**src/rtl/fb_arb_pkg.sv**
```systemverilog
`default_nettype none
// ============================================================================
// Module      : fb_arb_pkg
// Description : Shared types and default parameter values for the frame-buffer
//               read arbiter and its prefetch FIFO.
// Revision    : 1.0 - initial release
// ============================================================================
package fb_arb_pkg;

   // Prefetch sequencer states
   typedef enum logic [1:0] {
      IDLE = 2'd0,
      RUN  = 2'd1,
      DONE = 2'd2
   } arb_state_t;

   localparam int DEF_ADDR_W       = 19;
   localparam int DEF_DATA_W       = 24;
   localparam int DEF_FRAME_PIXELS = 307200;
   localparam int DEF_FIFO_DEPTH   = 16;
   localparam int DEF_RD_LAT       = 2;
   localparam int DEF_LO_WM        = 4;

endpackage
`default_nettype wire

```
**src/rtl/fb_prefetch_fifo.sv**
```systemverilog
`default_nettype none
// ============================================================================
// Module      : fb_prefetch_fifo
// Description : Synchronous show-ahead FIFO holding prefetched display pixels.
//               Head is presented combinationally; zero when empty. Flush
//               overrides push and pop in the same cycle.
// Revision    : 1.0 - initial release
// ============================================================================
module fb_prefetch_fifo #(
   parameter int DATA_W = 24,
   parameter int DEPTH  = 16,
   localparam int PTR_W = $clog2(DEPTH),
   localparam int LVL_W = PTR_W + 1
) (
   input  logic              clk,
   input  logic              rst,
   input  logic              flush,
   input  logic              push,
   input  logic [DATA_W-1:0] push_data,
   input  logic              pop,
   output logic [DATA_W-1:0] head,
   output logic [LVL_W-1:0]  level,
   output logic              empty
);

   logic [PTR_W-1:0]  wr_ptr_q, wr_ptr_d;
   logic [PTR_W-1:0]  rd_ptr_q, rd_ptr_d;
   logic [LVL_W-1:0]  level_q, level_d;
   logic [DATA_W-1:0] mem_q [DEPTH];
   logic              do_push;
   logic              do_pop;

   // Pointer and occupancy update; pop on empty and push on full are ignored
   always_comb begin
      do_push  = push && !flush && (level_q != LVL_W'(DEPTH));
      do_pop   = pop && !flush && (level_q != '0);
      wr_ptr_d = wr_ptr_q;
      rd_ptr_d = rd_ptr_q;
      level_d  = level_q;
      if (flush) begin
         wr_ptr_d = '0;
         rd_ptr_d = '0;
         level_d  = '0;
      end else begin
         if (do_push) wr_ptr_d = wr_ptr_q + PTR_W'(1);
         if (do_pop)  rd_ptr_d = rd_ptr_q + PTR_W'(1);
         if (do_push && !do_pop)      level_d = level_q + LVL_W'(1);
         else if (!do_push && do_pop) level_d = level_q - LVL_W'(1);
      end
   end

   // Control registers
   always_ff @(posedge clk or posedge rst) begin
      if (rst) begin
         wr_ptr_q <= '0;
         rd_ptr_q <= '0;
         level_q  <= '0;
      end else begin
         wr_ptr_q <= wr_ptr_d;
         rd_ptr_q <= rd_ptr_d;
         level_q  <= level_d;
      end
   end

   // Storage needs no reset: occupancy alone decides what is valid
   always_ff @(posedge clk) begin
      if (do_push) mem_q[wr_ptr_q] <= push_data;
   end

   assign empty = (level_q == '0);
   assign level = level_q;
   assign head  = empty ? '0 : mem_q[rd_ptr_q];

endmodule
`default_nettype wire

```
**src/rtl/fb_read_arbiter.sv**
```systemverilog
`default_nettype none
// ============================================================================
// Module      : fb_read_arbiter
// Description : Shares a single-port frame buffer between a frame writer and
//               a sequential display prefetcher feeding a show-ahead FIFO.
//               Read grants are based on FIFO level plus reads in flight so
//               the FIFO can never overflow.
// Revision    : 1.0 - initial release
// ============================================================================
module fb_read_arbiter
   import fb_arb_pkg::*;
#(
   parameter int ADDR_W       = DEF_ADDR_W,
   parameter int DATA_W       = DEF_DATA_W,
   parameter int FRAME_PIXELS = DEF_FRAME_PIXELS,
   parameter int FIFO_DEPTH   = DEF_FIFO_DEPTH,
   parameter int RD_LAT       = DEF_RD_LAT,
   parameter int LO_WM        = DEF_LO_WM
) (
   input  logic                          clk,
   input  logic                          rst,
   input  logic                          frame_start,
   input  logic                          pix_rd,
   output logic [DATA_W-1:0]             pix_data,
   output logic                          pix_underrun,
   output logic [$clog2(FIFO_DEPTH):0]   fifo_level,
   input  logic                          wr_req,
   input  logic [ADDR_W-1:0]             wr_addr,
   input  logic [DATA_W-1:0]             wr_data,
   output logic                          wr_ack,
   output logic                          mem_en,
   output logic                          mem_we,
   output logic [ADDR_W-1:0]             mem_addr,
   output logic [DATA_W-1:0]             mem_wdata,
   input  logic [DATA_W-1:0]             mem_rdata
);

   localparam int LVL_W = $clog2(FIFO_DEPTH) + 1;
   localparam int CMT_W = $clog2(FIFO_DEPTH + RD_LAT + 2) + 1;

   arb_state_t        state_q, state_d;
   logic [ADDR_W-1:0] rd_addr_q, rd_addr_d;
   logic [RD_LAT-1:0] vld_q, vld_d;
   logic              mem_en_q, mem_en_d;
   logic              mem_we_q, mem_we_d;
   logic [ADDR_W-1:0] mem_addr_q, mem_addr_d;
   logic [DATA_W-1:0] mem_wdata_q, mem_wdata_d;
   logic              wr_ack_q, wr_ack_d;
   logic              underrun_q, underrun_d;

   logic              rd_issue;
   logic [CMT_W-1:0]  committed;
   logic              grant_rd;
   logic              grant_wr;
   logic [LVL_W-1:0]  fifo_level_w;
   logic              fifo_empty;

   // A read currently on the memory bus is the youngest in-flight read
   assign rd_issue = mem_en_q && !mem_we_q;

   // Committed level: FIFO occupancy plus every read not yet pushed
   always_comb begin
      committed = CMT_W'(fifo_level_w) + CMT_W'(rd_issue);
      for (int i = 0; i < RD_LAT; i++) begin
         committed = committed + CMT_W'(vld_q[i]);
      end
   end

   // Arbitration, address counter and prefetch state sequencing
   always_comb begin
      state_d     = state_q;
      rd_addr_d   = rd_addr_q;
      mem_en_d    = 1'b0;
      mem_we_d    = 1'b0;
      mem_addr_d  = mem_addr_q;
      mem_wdata_d = mem_wdata_q;
      wr_ack_d    = 1'b0;
      grant_rd    = 1'b0;
      grant_wr    = 1'b0;
      if (frame_start) begin
         state_d   = RUN;
         rd_addr_d = '0;
      end else begin
         if (state_q == RUN && committed < CMT_W'(LO_WM)) begin
            grant_rd = 1'b1;
         end else if (wr_req && !wr_ack_q) begin
            grant_wr = 1'b1;
         end else if (state_q == RUN && committed < CMT_W'(FIFO_DEPTH)) begin
            grant_rd = 1'b1;
         end
         if (grant_wr) begin
            mem_en_d    = 1'b1;
            mem_we_d    = 1'b1;
            mem_addr_d  = wr_addr;
            mem_wdata_d = wr_data;
            wr_ack_d    = 1'b1;
         end
         if (grant_rd) begin
            mem_en_d   = 1'b1;
            mem_addr_d = rd_addr_q;
            rd_addr_d  = rd_addr_q + ADDR_W'(1);
            if (rd_addr_q == ADDR_W'(FRAME_PIXELS - 1)) state_d = DONE;
         end
      end
   end

   // Read-latency valid pipe and sticky underrun; frame_start kills both
   always_comb begin
      vld_d      = '0;
      underrun_d = underrun_q;
      if (frame_start) begin
         underrun_d = 1'b0;
      end else begin
         vld_d[0] = rd_issue;
         for (int i = 1; i < RD_LAT; i++) begin
            vld_d[i] = vld_q[i-1];
         end
         if (pix_rd && fifo_empty) underrun_d = 1'b1;
      end
   end

   // State and output registers
   always_ff @(posedge clk or posedge rst) begin
      if (rst) begin
         state_q     <= IDLE;
         rd_addr_q   <= '0;
         vld_q       <= '0;
         mem_en_q    <= 1'b0;
         mem_we_q    <= 1'b0;
         mem_addr_q  <= '0;
         mem_wdata_q <= '0;
         wr_ack_q    <= 1'b0;
         underrun_q  <= 1'b0;
      end else begin
         state_q     <= state_d;
         rd_addr_q   <= rd_addr_d;
         vld_q       <= vld_d;
         mem_en_q    <= mem_en_d;
         mem_we_q    <= mem_we_d;
         mem_addr_q  <= mem_addr_d;
         mem_wdata_q <= mem_wdata_d;
         wr_ack_q    <= wr_ack_d;
         underrun_q  <= underrun_d;
      end
   end

   fb_prefetch_fifo #(
      .DATA_W (DATA_W),
      .DEPTH  (FIFO_DEPTH)
   ) u_fifo (
      .clk       (clk),
      .rst       (rst),
      .flush     (frame_start),
      .push      (vld_q[RD_LAT-1]),
      .push_data (mem_rdata),
      .pop       (pix_rd),
      .head      (pix_data),
      .level     (fifo_level_w),
      .empty     (fifo_empty)
   );

   assign fifo_level   = fifo_level_w;
   assign pix_underrun = underrun_q;
   assign wr_ack       = wr_ack_q;
   assign mem_en       = mem_en_q;
   assign mem_we       = mem_we_q;
   assign mem_addr     = mem_addr_q;
   assign mem_wdata    = mem_wdata_q;

endmodule
`default_nettype wire
```
**config.mk**
```make
export PLATFORM = asap7
export DESIGN_NAME = fb_read_arbiter
export DESIGN_NICKNAME = d
export VERILOG_FILES = /design/src/rtl/fb_arb_pkg.sv /design/src/rtl/fb_prefetch_fifo.sv /design/src/rtl/fb_read_arbiter.sv
export SDC_FILE = /design/constraint.sdc
export NUM_CORES = 1
export LEC_CHECK = 0
export BUFFER_PORTS_ARGS = -buffer_cell BUFx4_ASAP7_75t_R
export CORE_MARGIN = 2.5
export CORE_UTILIZATION = 64
export CORNER = BC
export DETAILED_ROUTE_END_ITERATION = 10
export PLACE_DENSITY = 0.95
export SLEW_MARGIN = 10
export SYNTH_ARGS = -nofsm -noshare
export SYNTH_HDL_FRONTEND = slang
export SYNTH_SLANG_ARGS = --single-unit
```
**constraint.sdc**
```tcl
# times in ps, capacitances in fF
create_clock -name clk -period 600 [get_ports clk]
set_input_delay 0 -clock clk [delete_from_list [all_inputs] [get_ports clk]]
set_output_delay 0 -clock clk [all_outputs]
set_load 1 [all_outputs]
```
# Word-level counts from Yosys, hierarchy flattened
# Memories as Yosys holds them, arrays and structs flattened.
# Cells that the tools add are included.
# word_totals
regBits,82
latch_bits,0
ramBits,384
rom_bits,0
in_bits,72
out_inout_bits,76
word_cells,84
memories,1
# op_classes
add_sub_neg,8
n_mul,0
div,0
n_lt_le_gt_ge,2
n_eq_ne,3
shifts,0
n_mux,31
bitwise_logic,1
reduce_logical,27
# memory_table
memory,depth,word_bits,read_ports,rd_clocked_by_memory_dff,wr,line_no,text
u_fifo.mem_q,16,24,1,0,1,fb_prefetch_fifo.sv:29,logic [DATA_W-1:0] mem_q [DEPTH];
# ops
operator,n
2-to-1 mux 19 bit,4
2-to-1 mux 24 bit,1
"adder 19 x 1 -> 19 bit, second input constant",1
"== test 19 bit, second input constant",1
2-to-1 mux 4 bit,4
2-to-1 mux 1 bit,15
2-to-1 mux 5 bit,3
adder 6 x 1 -> 6 bit,2
nonzero test 2 bit,6
logical AND 1 bit,11
"adder 4 x 1 -> 4 bit, second input constant",2
2-to-1 mux 2 bit,4
adder 5 x 1 -> 6 bit,1
"less-than comparator 6 x 3 -> 1 bit, second input constant",1
"less-than comparator 6 x 5 -> 1 bit, second input constant",1
AND reduction 2 bit,3
"adder 5 x 1 -> 5 bit, second input constant",1
zero test 5 bit,1
"!= test 5 bit, second input constant",1
nonzero test 5 bit,1
"subtractor 5 x 1 -> 5 bit, second input constant",1
zero test 1 bit,4
nonzero test 3 bit,1
"== test 2 x 1 -> 1 bit, second input constant",1
inverter 1 bit,1

# Logic depth before layout (Yosys ltp)
# Gate-level depths: netlist of the first run.
# depth
ltp_word,13
depth_mapped,12
mapped_depth_nobuf,9

# Hierarchy
# A second synthesis of the first run with hierarchy kept.
# hier_totals
cells_unflattened,2216
area_unflattened_um2,307.478
# by_module_without_submodules
module,instances,cells_per_inst,area_each_um2,seq_area_each_um2
fb_prefetch_fifo,1,1871,257.191,116.902
fb_read_arbiter,1,345,50.286,26.157

# Least setup slack after synthesis of the first run
# No wires, ideal clock.
# synth_path
path_kind,register to register
start,"register u_fifo.level_q[3], in the netlist u_fifo.level[3]"
end,"register u_fifo.level_q[3], in the netlist u_fifo.level[3]"
setup_time_ps,15.2
arrival_ps,252.4
required_time_ps,584.8
slack_ps,332.4
path_stages_with_launch,12
path_buffers,2
period_less_slack_ps,267.6
path_cell_list,DFFASRHQNx1 > AND4x2 > AOI21x1 > BUFx6f > BUFx6f > NAND2x1 > MAJx2 > FAx1 > INVx1 > AND2x2 > OA33x2 > OAI21x1
# synth_between
elab_chain_cells,6
elab_cells_between_ends,14
cone_classes,2 x add/sub; 1 x eq/ne; 3 x mux; 8 x reduce/logical
# synth_rtl
item,line_no,text
from (decl),fb_prefetch_fifo.sv:28,"logic [LVL_W-1:0] level_q, level_d;"
from (signal assigned),fb_prefetch_fifo.sv:61,level_q <= level_d;
branches (longest 6 deep; another with subtractor 5 x 1 -> 5 bit),-,
# Parallel ways; which one is timed is not known. The select of a mux whose other input is x is not followed.
# A chain may end at the register's enable or synchronous reset.

# Worst setup path after layout of the first run
# layout_path
start,register u_fifo.rd_ptr_q[0]
end,output port pix_data[20]
# layout_between
elab_chain_cells,2
# layout_rtl
item,line_no,text
from (decl),fb_prefetch_fifo.sv:27,"logic [PTR_W-1:0] rd_ptr_q, rd_ptr_d;"
from (signal assigned),fb_prefetch_fifo.sv:60,rd_ptr_q <= rd_ptr_d;
memory (16 x 24 bit),-,
2-to-1 mux 24 bit,fb_prefetch_fifo.sv:72,assign head = empty ? '0 : mem_q[rd_ptr_q];
to (decl),fb_read_arbiter.sv:24,"output logic [DATA_W-1:0] pix_data,"
# No other way between the ends.

==> flow_metrics.tcl, run 1 <==
set metrics [dict create \
    status "completed" \
    die_h_um 27.7 \
    switching_power_w 0.00111 \
    yosys.area.top_type "DFFHQNx1" \
    gp_congestion 0.567 \
    ys_types 47 \
    area_growth_pct 11.4 \
    worstPathRequired_ps 600 \
    netlist.area_leader.share_pct 33.9 \
    drive_gt1_share_pct 35.8 \
    ant_nets 0 \
    antenna_cells 0 \
    power_density_nw_per_um2 9520 \
    rows 83 \
    path_class "reg -> out" \
    hp-start "mem_rdata[15]" \
    core_area_um2 507 \
    path_max_fanout 91 \
    r2r_start "u_fifo.level[1]" \
    ys_seq_area_share_pct 43.3 \
    period_needed_ps 516 \
    grt_pass1_vias 22393 \
    async_flop_share_pct 17.6 \
    rsz0062_at_grt "no" \
    slew_headroom_pct 20.1 \
    gr-total-overflow 0 \
    ys_ff_latch 466 \
    cts_tree "done" \
    hold_class "in -> reg" \
    startpoint_type "flip-flop" \
    io_buffers 147 \
    firstDrtPassIters 4 \
    cts_setup_buffers 0 \
    clock_sinks 466 \
    nFillCells 2003 \
    wl_um 7750 \
    clk_pin_slew_ps 16 \
    htree_levels 1 \
    cellLeakagePower_nw 241 \
    hold_violations 0 \
    cts_root_buf "BUFx8" \
    peakVddDrop_uv 4280 \
    worst_pin_slew_ps 256 \
    crit_start "u_fifo.rd_ptr_q[0]" \
    nets 2968 \
    grt_pass1_wl_um 11900 \
    wl_per_cell_um 2.52 \
    clock_latency_ps 75 \
    placed_area_um2 335 \
    grt_max_degree 131 \
    fin_ws_ps 84.4 \
    fmax_ghz 1.94 \
    syn_area_um2 330 \
    track_usage_pct 11.7 \
    avgSynthCellArea_um2 0.130 \
    route.m3.wl_um 3990 \
    finalCritPeriodShare_pct 85.9 \
    sw_frac_of_total_pct 31.6 \
    syn-instance-count 2548 \
    cap_violations 0 \
    dr_total_vias 24691 \
    cts-resized-gates 0 \
    cp-end-kind "output pin" \
    cts_hold_buf 314 \
    viasPerCell 8.03 \
    clock-skew-final_ps 9.44 \
    dp_worst_setup_slack_ps 228 \
    wl_m2_um 2430 \
    drc 0 \
    final_area_um2 368 \
    fin_tns_setup_ps 0 \
    dr_wl_m4_um 1080 \
    slew_violations 0 \
    p_comb_share_pct 35.2 \
    die_w_um 27.7 \
    finalSetupViolations 0 \
    internal-power_w 0.00240 \
    io_pins 148 \
    dp_hpwl_um 4340 \
    p_clk_share_pct 23.4 \
    arrival_ps 516 \
    clock_path_buffers 3 \
    pwr-share-seq_pct 41.5 \
    initial_utilization_pct 65.1 \
    yosys_most_used_dff "DFFHQNx1" \
    die_area_um2 768 \
    cts_made_buffers 23 \
    ys_warn_count 1 \
    initialDrtViolationCount 766 \
    synth_area_leaders "DFFHQNx1, AO21x1, DFFASRHQNx1, NOR2x1, OA211x2" \
]
[final timing paths]
| check | endpoint | slack [ps] | cells past startpoint |
|---|---|---|---|
| max in group asynchronous | mem_addr[11] | 514 | 8 |
| min in group asynchronous | mem_wdata[17] | 12 | 8 |
| hold / removal | u_fifo.mem_q[15][15] | 1 | 5 |
| hold reg to reg | u_fifo.mem_q[10][4] | 35 | 1 |
| setup / recovery | pix_data[20] | 84 | 7 |
| setup reg to reg | u_fifo.mem_q[12][3] | 221 | 7 |
[synth_stat cells, types with 11 or more instances]
| library cell | count |
|---|---|
| AND2x2 | 153 |
| AOI21x1 | 30 |
| AO21x1 | 389 |
| INVx1 | 218 |
| DFFASRHQNx1 | 82 |
| OR3x1 | 43 |
| AO21x2 | 80 |
| AND3x1 | 12 |
| BUFx3 | 45 |
| OAI21x1 | 54 |
| OA222x2 | 18 |
| BUFx6f | 24 |
| DFFHQNx1 | 384 |
| AND5x1 | 11 |
| OR4x1 | 12 |
| NOR2x1 | 324 |
| BUFx2 | 167 |
| OAI22x1 | 23 |
| OA21x2 | 78 |
| OA211x2 | 150 |
| OR2x2 | 13 |
| NAND2x1 | 181 |
[cell usage in the layout, fill, tap and decap left out, types with 12 or more instances in the layout]
| cell type | Yosys | routed |
|---|---|---|
| OR3x1 | 43 | 43 |
| BUFx2 | 167 | 317 |
| INVx1 | 218 | 215 |
| OA211x2 | 150 | 150 |
| OAI22x1 | 23 | 23 |
| AND2x2 | 153 | 153 |
| DFFASRHQNx1 | 82 | 82 |
| OAI21x1 | 54 | 54 |
| AO21x2 | 80 | 80 |
| TIEHIx1 | 1 | 82 |
| OR4x1 | 12 | 12 |
| OA21x2 | 78 | 78 |
| OA222x2 | 18 | 18 |
| NAND2x1 | 181 | 181 |
| BUFx4 | 0 | 147 |
| OR2x2 | 13 | 13 |
| BUFx16f | 0 | 21 |
| DFFHQNx1 | 384 | 384 |
| BUFx3 | 45 | 14 |
| NOR2x1 | 324 | 324 |
| AO21x1 | 389 | 389 |
| AOI21x1 | 30 | 30 |
| AND3x1 | 12 | 12 |
[layout make-up]
class	count	area [um2]	area share, %
Sequential cell	466	143	38.9
Clock inverter	8	0.962	0.262
Inverter	220	9.72	2.64
Tap cell	166	4.84	1.32
Multi-Input combinational cell	1620	157	42.7
Tie cell	82	3.59	0.975
Clock buffer	33	8.60	2.34
Timing Repair Buffer	481	40.1	10.9
[logic make-up (layout without fill, tap and decap cells)]
| family | after synthesis | in the layout | share of synthesized area [%] |
|---|---|---|---|
| simple gates | 778 | 778 | 21.1 |
| buf+inv | 461 | 742 | 9.09 |
| xor+xnor | 3 | 3 | 0.146 |
| flops | 466 | 466 | 43.3 |
| fa+ha+maj | 3 | 3 | 0.163 |
| other cells | 1 | 82 | 0.0132 |
| compound gates | 836 | 836 | 26.2 |
[power groups by stage]
stage	clock network, W	registers (W)	logic [W]
2_1_floorplan	0	0.00146	0.000874
3_3_place_gp	0	0.00148	0.00112
3_5_place_dp	0	0.00149	0.00113
4_1_cts	0.000816	0.00145	0.00120
5_1_grt	0.000849	0.00146	0.00127
6_report	0.000819	0.00145	0.00123
[metal layers]
metal	vias to the layer above	global-route usage (%)
M5	6	2.26
M7	-	0
M3	2346	26.2
M2	13039	25.6
M6	0	0
M4	236	2.51
M1	9064	-
[metrics by stage]
stage	hold WS (ps)	total power [W]	utilization, %	cells
6_report	1.06	0.00350	72.6	3076
5_1_grt	0.893	0.00358	72.6	3076
4_1_cts	0.297	0.00347	72.5	3074
3_5_place_dp	14.4	0.00262	66.1	2719
3_3_place_gp	14.6	0.00260	66.1	2719
2_1_floorplan	3.14	0.00234	-	2629
[worst max-delay path, stage by stage, from the launching register on]
cell and delay, ps:
DFFASRHQNx1 93, BUFx3 49, BUFx6f 48, OA211x2 51, OA21x2 19, OR3x1 19
OA211x2 28, BUFx4 21
[sequential cells by signal, indices dropped and copies added (netlist names), 2 cells and up]
signal	cells
u_fifo.rd_ptr_q	4
state_q	2
mem_addr	19
mem_wdata	24
rd_addr_q	19
u_fifo.mem_q	384
vld_q	2
u_fifo.wr_ptr_q	4
u_fifo.level	5
Power figures use the tool's default switching activity.
==> run 2, diff against run 1 <==
Settings changed: ABC_AREA set to 1.
==> run 2 against run 1 <==
Effect of this change:
- the flow now finishes with violations (slew limit)
- non-clock buffer count rose by 47
- clock skew rose by 1.8 ps
- wire length rose by 20%
- power rose by 2.6%
- via count rose by 5.5%
- utilization rose by 2.6 points
- synthesized area fell by 3.9%
- register-to-register slack got worse by 110 ps
- die area fell by 3.2%
- design area fell by 0.89%
==> flow_metrics.tcl, run 2 <==
set metrics [dict create \
    status "finished with violations" \
    violations "slew limit" \
    grt_pass1_vias 23707 \
    arrival_ps 555 \
    final_cell_mix "AO21x1, NAND2x1, DFFHQNx1, OA21x2, BUFx2" \
    firstDrtPassIters 4 \
    path_delay_family "compound AO/OA/AOI/OAI gates" \
    yosys.area.top_type "DFFHQNx1" \
    mostFrequentLayoutCell "AO21x1" \
    io_pins 148 \
    avgSynthCellArea_um2 0.131 \
    initialDrtViolationCount 819 \
    htree_levels 1 \
    fin_tns_setup_ps 0 \
    placed_area_um2 328 \
    finalSetupViolations 0 \
    nets 2926 \
    finalCritPeriodShare_pct 81.9 \
    cts_made_buffers 24 \
    yosysMostFrequentCell "AO21x1" \
    die_area_um2 744 \
    ys_top_cells_by_count "AO21x1, NAND2x1, DFFHQNx1, OA21x2, BUFx2" \
    ys_seq_area_share_pct 45.1 \
    yosys_most_used_dff "DFFHQNx1" \
    wl_um 9290 \
    peakVddDrop_uv 5020 \
    rsz0062_at_grt "no" \
    grt_max_degree 161 \
    cp-end-kind "flip-flop" \
    dr_total_vias 26039 \
    path_cells "INVx1 > FAx1 > AOI21x1 > AOI22x1 > NAND2x1 > NAND2x2 > AO21x1 > AOI21x1 > BUFx2" \
    cp_common_cell "AOI21x1" \
    clock_path_buffers 3 \
    drc 0 \
    worst_pin_slew_ps 354 \
    total_power_w 0.00359 \
    path_class "reg -> reg" \
    die_w_um 27.3 \
    cellLeakagePower_nw 241 \
    wl_per_cell_um 3.06 \
    worstPathRequired_ps 663 \
    final_area_um2 365 \
    clock-skew-final_ps 11.3 \
    syn-instance-count 2424 \
    dp_worst_setup_slack_ps 186 \
    regMostFlops "u_fifo.mem_q" \
    drive_gt1_share_pct 34.3 \
    dp_hpwl_um 4230 \
    cts-resized-gates 0 \
    hold_violations 0 \
    crit_buf_inv 2 \
    crit_path_top_delay_cell "AO21x1" \
    rows 81 \
    cts_tree "done" \
    track_usage_pct 14.1 \
    die_h_um 27.3 \
    path_max_fanout 29 \
    ys_types 31 \
    period_needed_ps 492 \
    slew_violations 92 \
    core_area_um2 485 \
    grt_pass1_wl_um 13400 \
    fmax_ghz 2.03 \
    startpoint_type "flip-flop" \
    io_buffers 147 \
    ys_ff_latch 466 \
    cts_root_buf "BUFx8" \
    async_flop_share_pct 17.6 \
    clk_pin_slew_ps 23 \
    cts_hold_buf 350 \
    hold_class "in -> reg" \
    fin_ws_ps 108 \
    cts_setup_buffers 0 \
    slew_headroom_pct -10.5 \
    clock_sinks 466 \
    power_density_nw_per_um2 9860 \
    antenna_cells 0 \
    initial_utilization_pct 65.4 \
    syn_area_um2 317 \
    cap_violations 0 \
    largest_reg_flops 384 \
    viasPerCell 8.59 \
    clock_latency_ps 77 \
    final_util_pct 75.1 \
    synth_area_leaders "DFFHQNx1, AO21x1, OA21x2, NAND2x1, DFFASRHQNx1" \
    gr-total-overflow 0 \
    ys_warn_count 1 \
    ant_nets 0 \
    area_growth_pct 14.9 \
    gp_congestion 0.576 \
    netlist.area_leader.share_pct 35.3 \
    slowest_delay_ps 96 \
]
-- run 2: cell type report --
type                    count  area [um2]
multi-input cells        1635         153
clock buffers              33        9.13
repair buffers            528        44.0
well taps                 162        4.72
clock inverters            11        1.69
tie cells                  82        3.59
flip-flops and latches    466         143
fillers                  1690         121
inverters                 115        5.21
-- run 2: power breakdown --
part | switching, W | internal [W]
Combinational | 0.000656 | 0.000655
Sequential | 0.0000797 | 0.00131
Clock | 0.000443 | 0.000445
-- run 2: cells by family (layout without fill, tap and decap cells) --
kind of cell,count (synthesis),count (layout),share of synthesized area [%]
AO/OA/AOI/OAI,1071,1071,32.3
XOR/XNOR,10,10,0.505
other,1,82,0.0138
flip-flops,466,466,45.1
adder cells (fa/ha/maj),3,3,0.170
buffers and inverters,322,687,6.63
AND/OR/NAND/NOR,551,551,15.4
-- run 2: worst reg2reg max path: stages, from the launching register on --
cell	delay (ps)
DFFASRHQNx1	56
INVx1	35
FAx1	55
AOI21x1	19
AOI22x1	13
NAND2x1	82
NAND2x2	55
AO21x1	102
AOI21x1	40
BUFx2	20
-- run 2: per-stage QoR --
stage | hold WS [ps] | cells
6_report | 0.226 | 3032
5_1_grt | 1.57 | 3032
4_1_cts | 0.281 | 3029
3_5_place_dp | 17.8 | 2635
3_3_place_gp | 16.8 | 2635
2_1_floorplan | 3.28 | 2505
-- run 2: path summary, 6_finish.rpt --
| kind | slack, ps | endpoint | startpoint | cells past startpoint |
|---|---|---|---|---|
| hold / removal | 0.2 | u_fifo.mem_q[7][16] | mem_rdata[16] | 5 |
| max in group asynchronous | 528 | u_fifo.wr_ptr_q[1] | rst | 7 |
| min in group asynchronous | 3 | mem_wdata[3] | rst | 7 |
| hold reg to reg | 40 | state_q[0] | state_q[0] | 1 |
| setup reg to reg | 108 | mem_addr[14] | u_fifo.level[0] | 9 |
| setup / recovery | 108 | mem_addr[14] | u_fifo.level[0] | 9 |
-- run 2: layer usage --
layer / up-vias / routed length (um) / GRT usage [%]
M1: 8870 / - / -
M5: 6 / 887 / 7.53
M6: 4 / 0 / 0.0163
M2: 13367 / 2320 / 27.3
M4: 586 / 1490 / 3.97
M3: 3206 / 4590 / 30.2
M7: - / 6 / 0.159
==> run 3, diff against run 2 <==
Settings changed: CORE_UTILIZATION 64 to 61, PLACE_DENSITY 0.95 to 0.92.
Clock period 600 ps to 467 ps, I/O delays scaled along.
==> run 3 against run 2 <==
Effect of this change:
- sequential power increased by 29%
- die area grew 4.0%
- final cell count down 0.59%
- non-clock buffer count down 19
- design area decreased by 0.52%
- the flow now finishes without violations
- register-to-register slack got worse by 20 ps
- power is 27% higher
==> flow_metrics.tcl, run 3 (synthesis results as in run 2) <==
set metrics [dict create \
    cellLeakagePower_nw 241 \
    nFillCells 1889 \
    r2r_start "u_fifo.level[0]" \
    wl_um 8750 \
    area_growth_pct 14.3 \
    critPathCapture "mem_addr[16]" \
    clock-skew-final_ps 10.8 \
    cts_tree "done" \
    htree_levels 1 \
    finalCritPeriodShare_pct 81.2 \
    initial_utilization_pct 62.3 \
    viasPerCell 8.39 \
    status "completed" \
    nets 2906 \
    gp_congestion 0.554 \
    slew_headroom_pct 12.0 \
    hold_class "in -> reg" \
    peakVddDrop_uv 6920 \
    regMostFlops "u_fifo.mem_q" \
    cp_common_cell "AOI21x1" \
    holdWs_ps 0.623 \
    rsz0062_at_grt "no" \
    final_cell_mix "AO21x1, NAND2x1, DFFHQNx1, OA21x2, BUFx2" \
    fin_ws_ps 88.0 \
    crit_start "u_fifo.level[0]" \
    hold_violations 0 \
    grt_pass1_vias 22942 \
    drive_gt1_share_pct 33.7 \
    fmax_ghz 2.64 \
    die_area_um2 774 \
    worst-r2r-setup-slack_ps 88 \
    dr_total_vias 25274 \
    firstDrtPassIters 4 \
    final_util_pct 71.2 \
    crit_path_top_delay_cell "AO21x1" \
    slowest_delay_ps 92 \
    path_max_fanout 22 \
    track_usage_pct 12.8 \
    startpoint_type "flip-flop" \
    mostFrequentLayoutCell "AO21x1" \
    die_h_um 27.8 \
    clk_pin_slew_ps 18 \
    gr-total-overflow 0 \
    cts_setup_buffers 0 \
    grt_pass1_wl_um 12700 \
    io_buffers 147 \
    core_area_um2 509 \
    cts_root_buf "BUFx8" \
    largest_reg_flops 384 \
    reg2regPathDepth 9 \
    dp_worst_setup_slack_ps 129 \
    slew_violations 0 \
    fin_tns_setup_ps 0 \
    path_class "reg -> reg" \
    ant_nets 0 \
    cts_made_buffers 23 \
    drc 0 \
    rows 83 \
    period_needed_ps 379 \
    arrival_ps 439 \
    path_cells "INVx1 > FAx1 > AOI21x1 > AOI22x1 > OAI21x1 > NAND2x2 > AO21x1 > AOI21x1 > BUFx2" \
    worstPathRequired_ps 527 \
    initialDrtViolationCount 657 \
    dp_hpwl_um 4240 \
    clock_latency_ps 76 \
    antenna_cells 0 \
    cap_violations 0 \
    reg2reg_to "mem_addr[16]" \
    clock_sinks 466 \
    grt_max_degree 114 \
    io_pins 148 \
    clock_path_buffers 3 \
    worst_pin_slew_ps 282 \
    regArea_um2 143 \
    cp-end-kind "flip-flop" \
    die_w_um 27.8 \
    multi_input_area_um2 153 \
    wl_per_cell_um 2.90 \
    finalSetupViolations 0 \
    power_density_nw_per_um2 12600 \
]
run 3: where the power goes:
group          leakage (nW)  switching [W]  internal, W
sequential             57.0       0.000102      0.00169
clock                  9.95       0.000547     0.000582
combinational           174       0.000817     0.000821
run 3: worst max-delay path: cells and delay by family, from the launching register on:
| kind | cells | cell delay, ps |
|---|---|---|
| flip-flops | 1 | 53 |
| AO/OA/AOI/OAI | 5 | 165 |
| adder cells (fa/ha/maj) | 1 | 49 |
| AND/OR/NAND/NOR | 1 | 34 |
| buffers and inverters | 2 | 48 |
run 3: worst min path at each step:
| stage | end | depth (start not counted) | start | slack, ps |
|---|---|---|---|---|
| 5_1_grt | mem_addr[11] | 8 | wr_addr[11] | 0.7 |
| 2_1_floorplan | mem_addr[14] | 2 | wr_addr[14] | 3 |
| 3_3_place_gp | mem_addr[13] | 3 | wr_addr[13] | 22 |
| 4_1_cts | mem_addr[9] | 8 | wr_addr[9] | 0.01 |
| 3_5_place_dp | mem_addr[13] | 3 | wr_addr[13] | 22 |
| 6_report | u_fifo.mem_q[10][8] | 5 | mem_rdata[8] | 0.6 |
run 3: metal layers:
layer	wire length, um	global-route usage, %	up-vias
M7	0	0	-
M6	8	0	0
M5	688	5.03	11
M4	1380	3.08	483
M3	4340	27.6	2824
M2	2330	26.5	13128
M1	-	-	8828
run 3: area by class of cell:
type | instances | area share (%)
tie cells | 82 | 0.989
multi-input cells | 1635 | 42.3
clock buffers | 32 | 2.58
repair buffers | 509 | 11.7
well taps | 166 | 1.33
flip-flops and latches | 466 | 39.4
clock inverters | 9 | 0.269
inverters | 115 | 1.43
run 3: metrics by stage:
step | cells | cell area, um2 | power (W)
after floorplan | 2505 | 321 | 0.00283
after global placement | 2640 | 328 | 0.00322
after detailed placement | 2640 | 328 | 0.00324
after CTS | 3010 | 363 | 0.00446
after global routing | 3014 | 363 | 0.00463
final | 3014 | 363 | 0.00456
run 3: repair_timing:
action	4_1_cts	5_1_grt
hold buffers	329	4
resized for setup	0	0
hold endpoints to repair	513	10
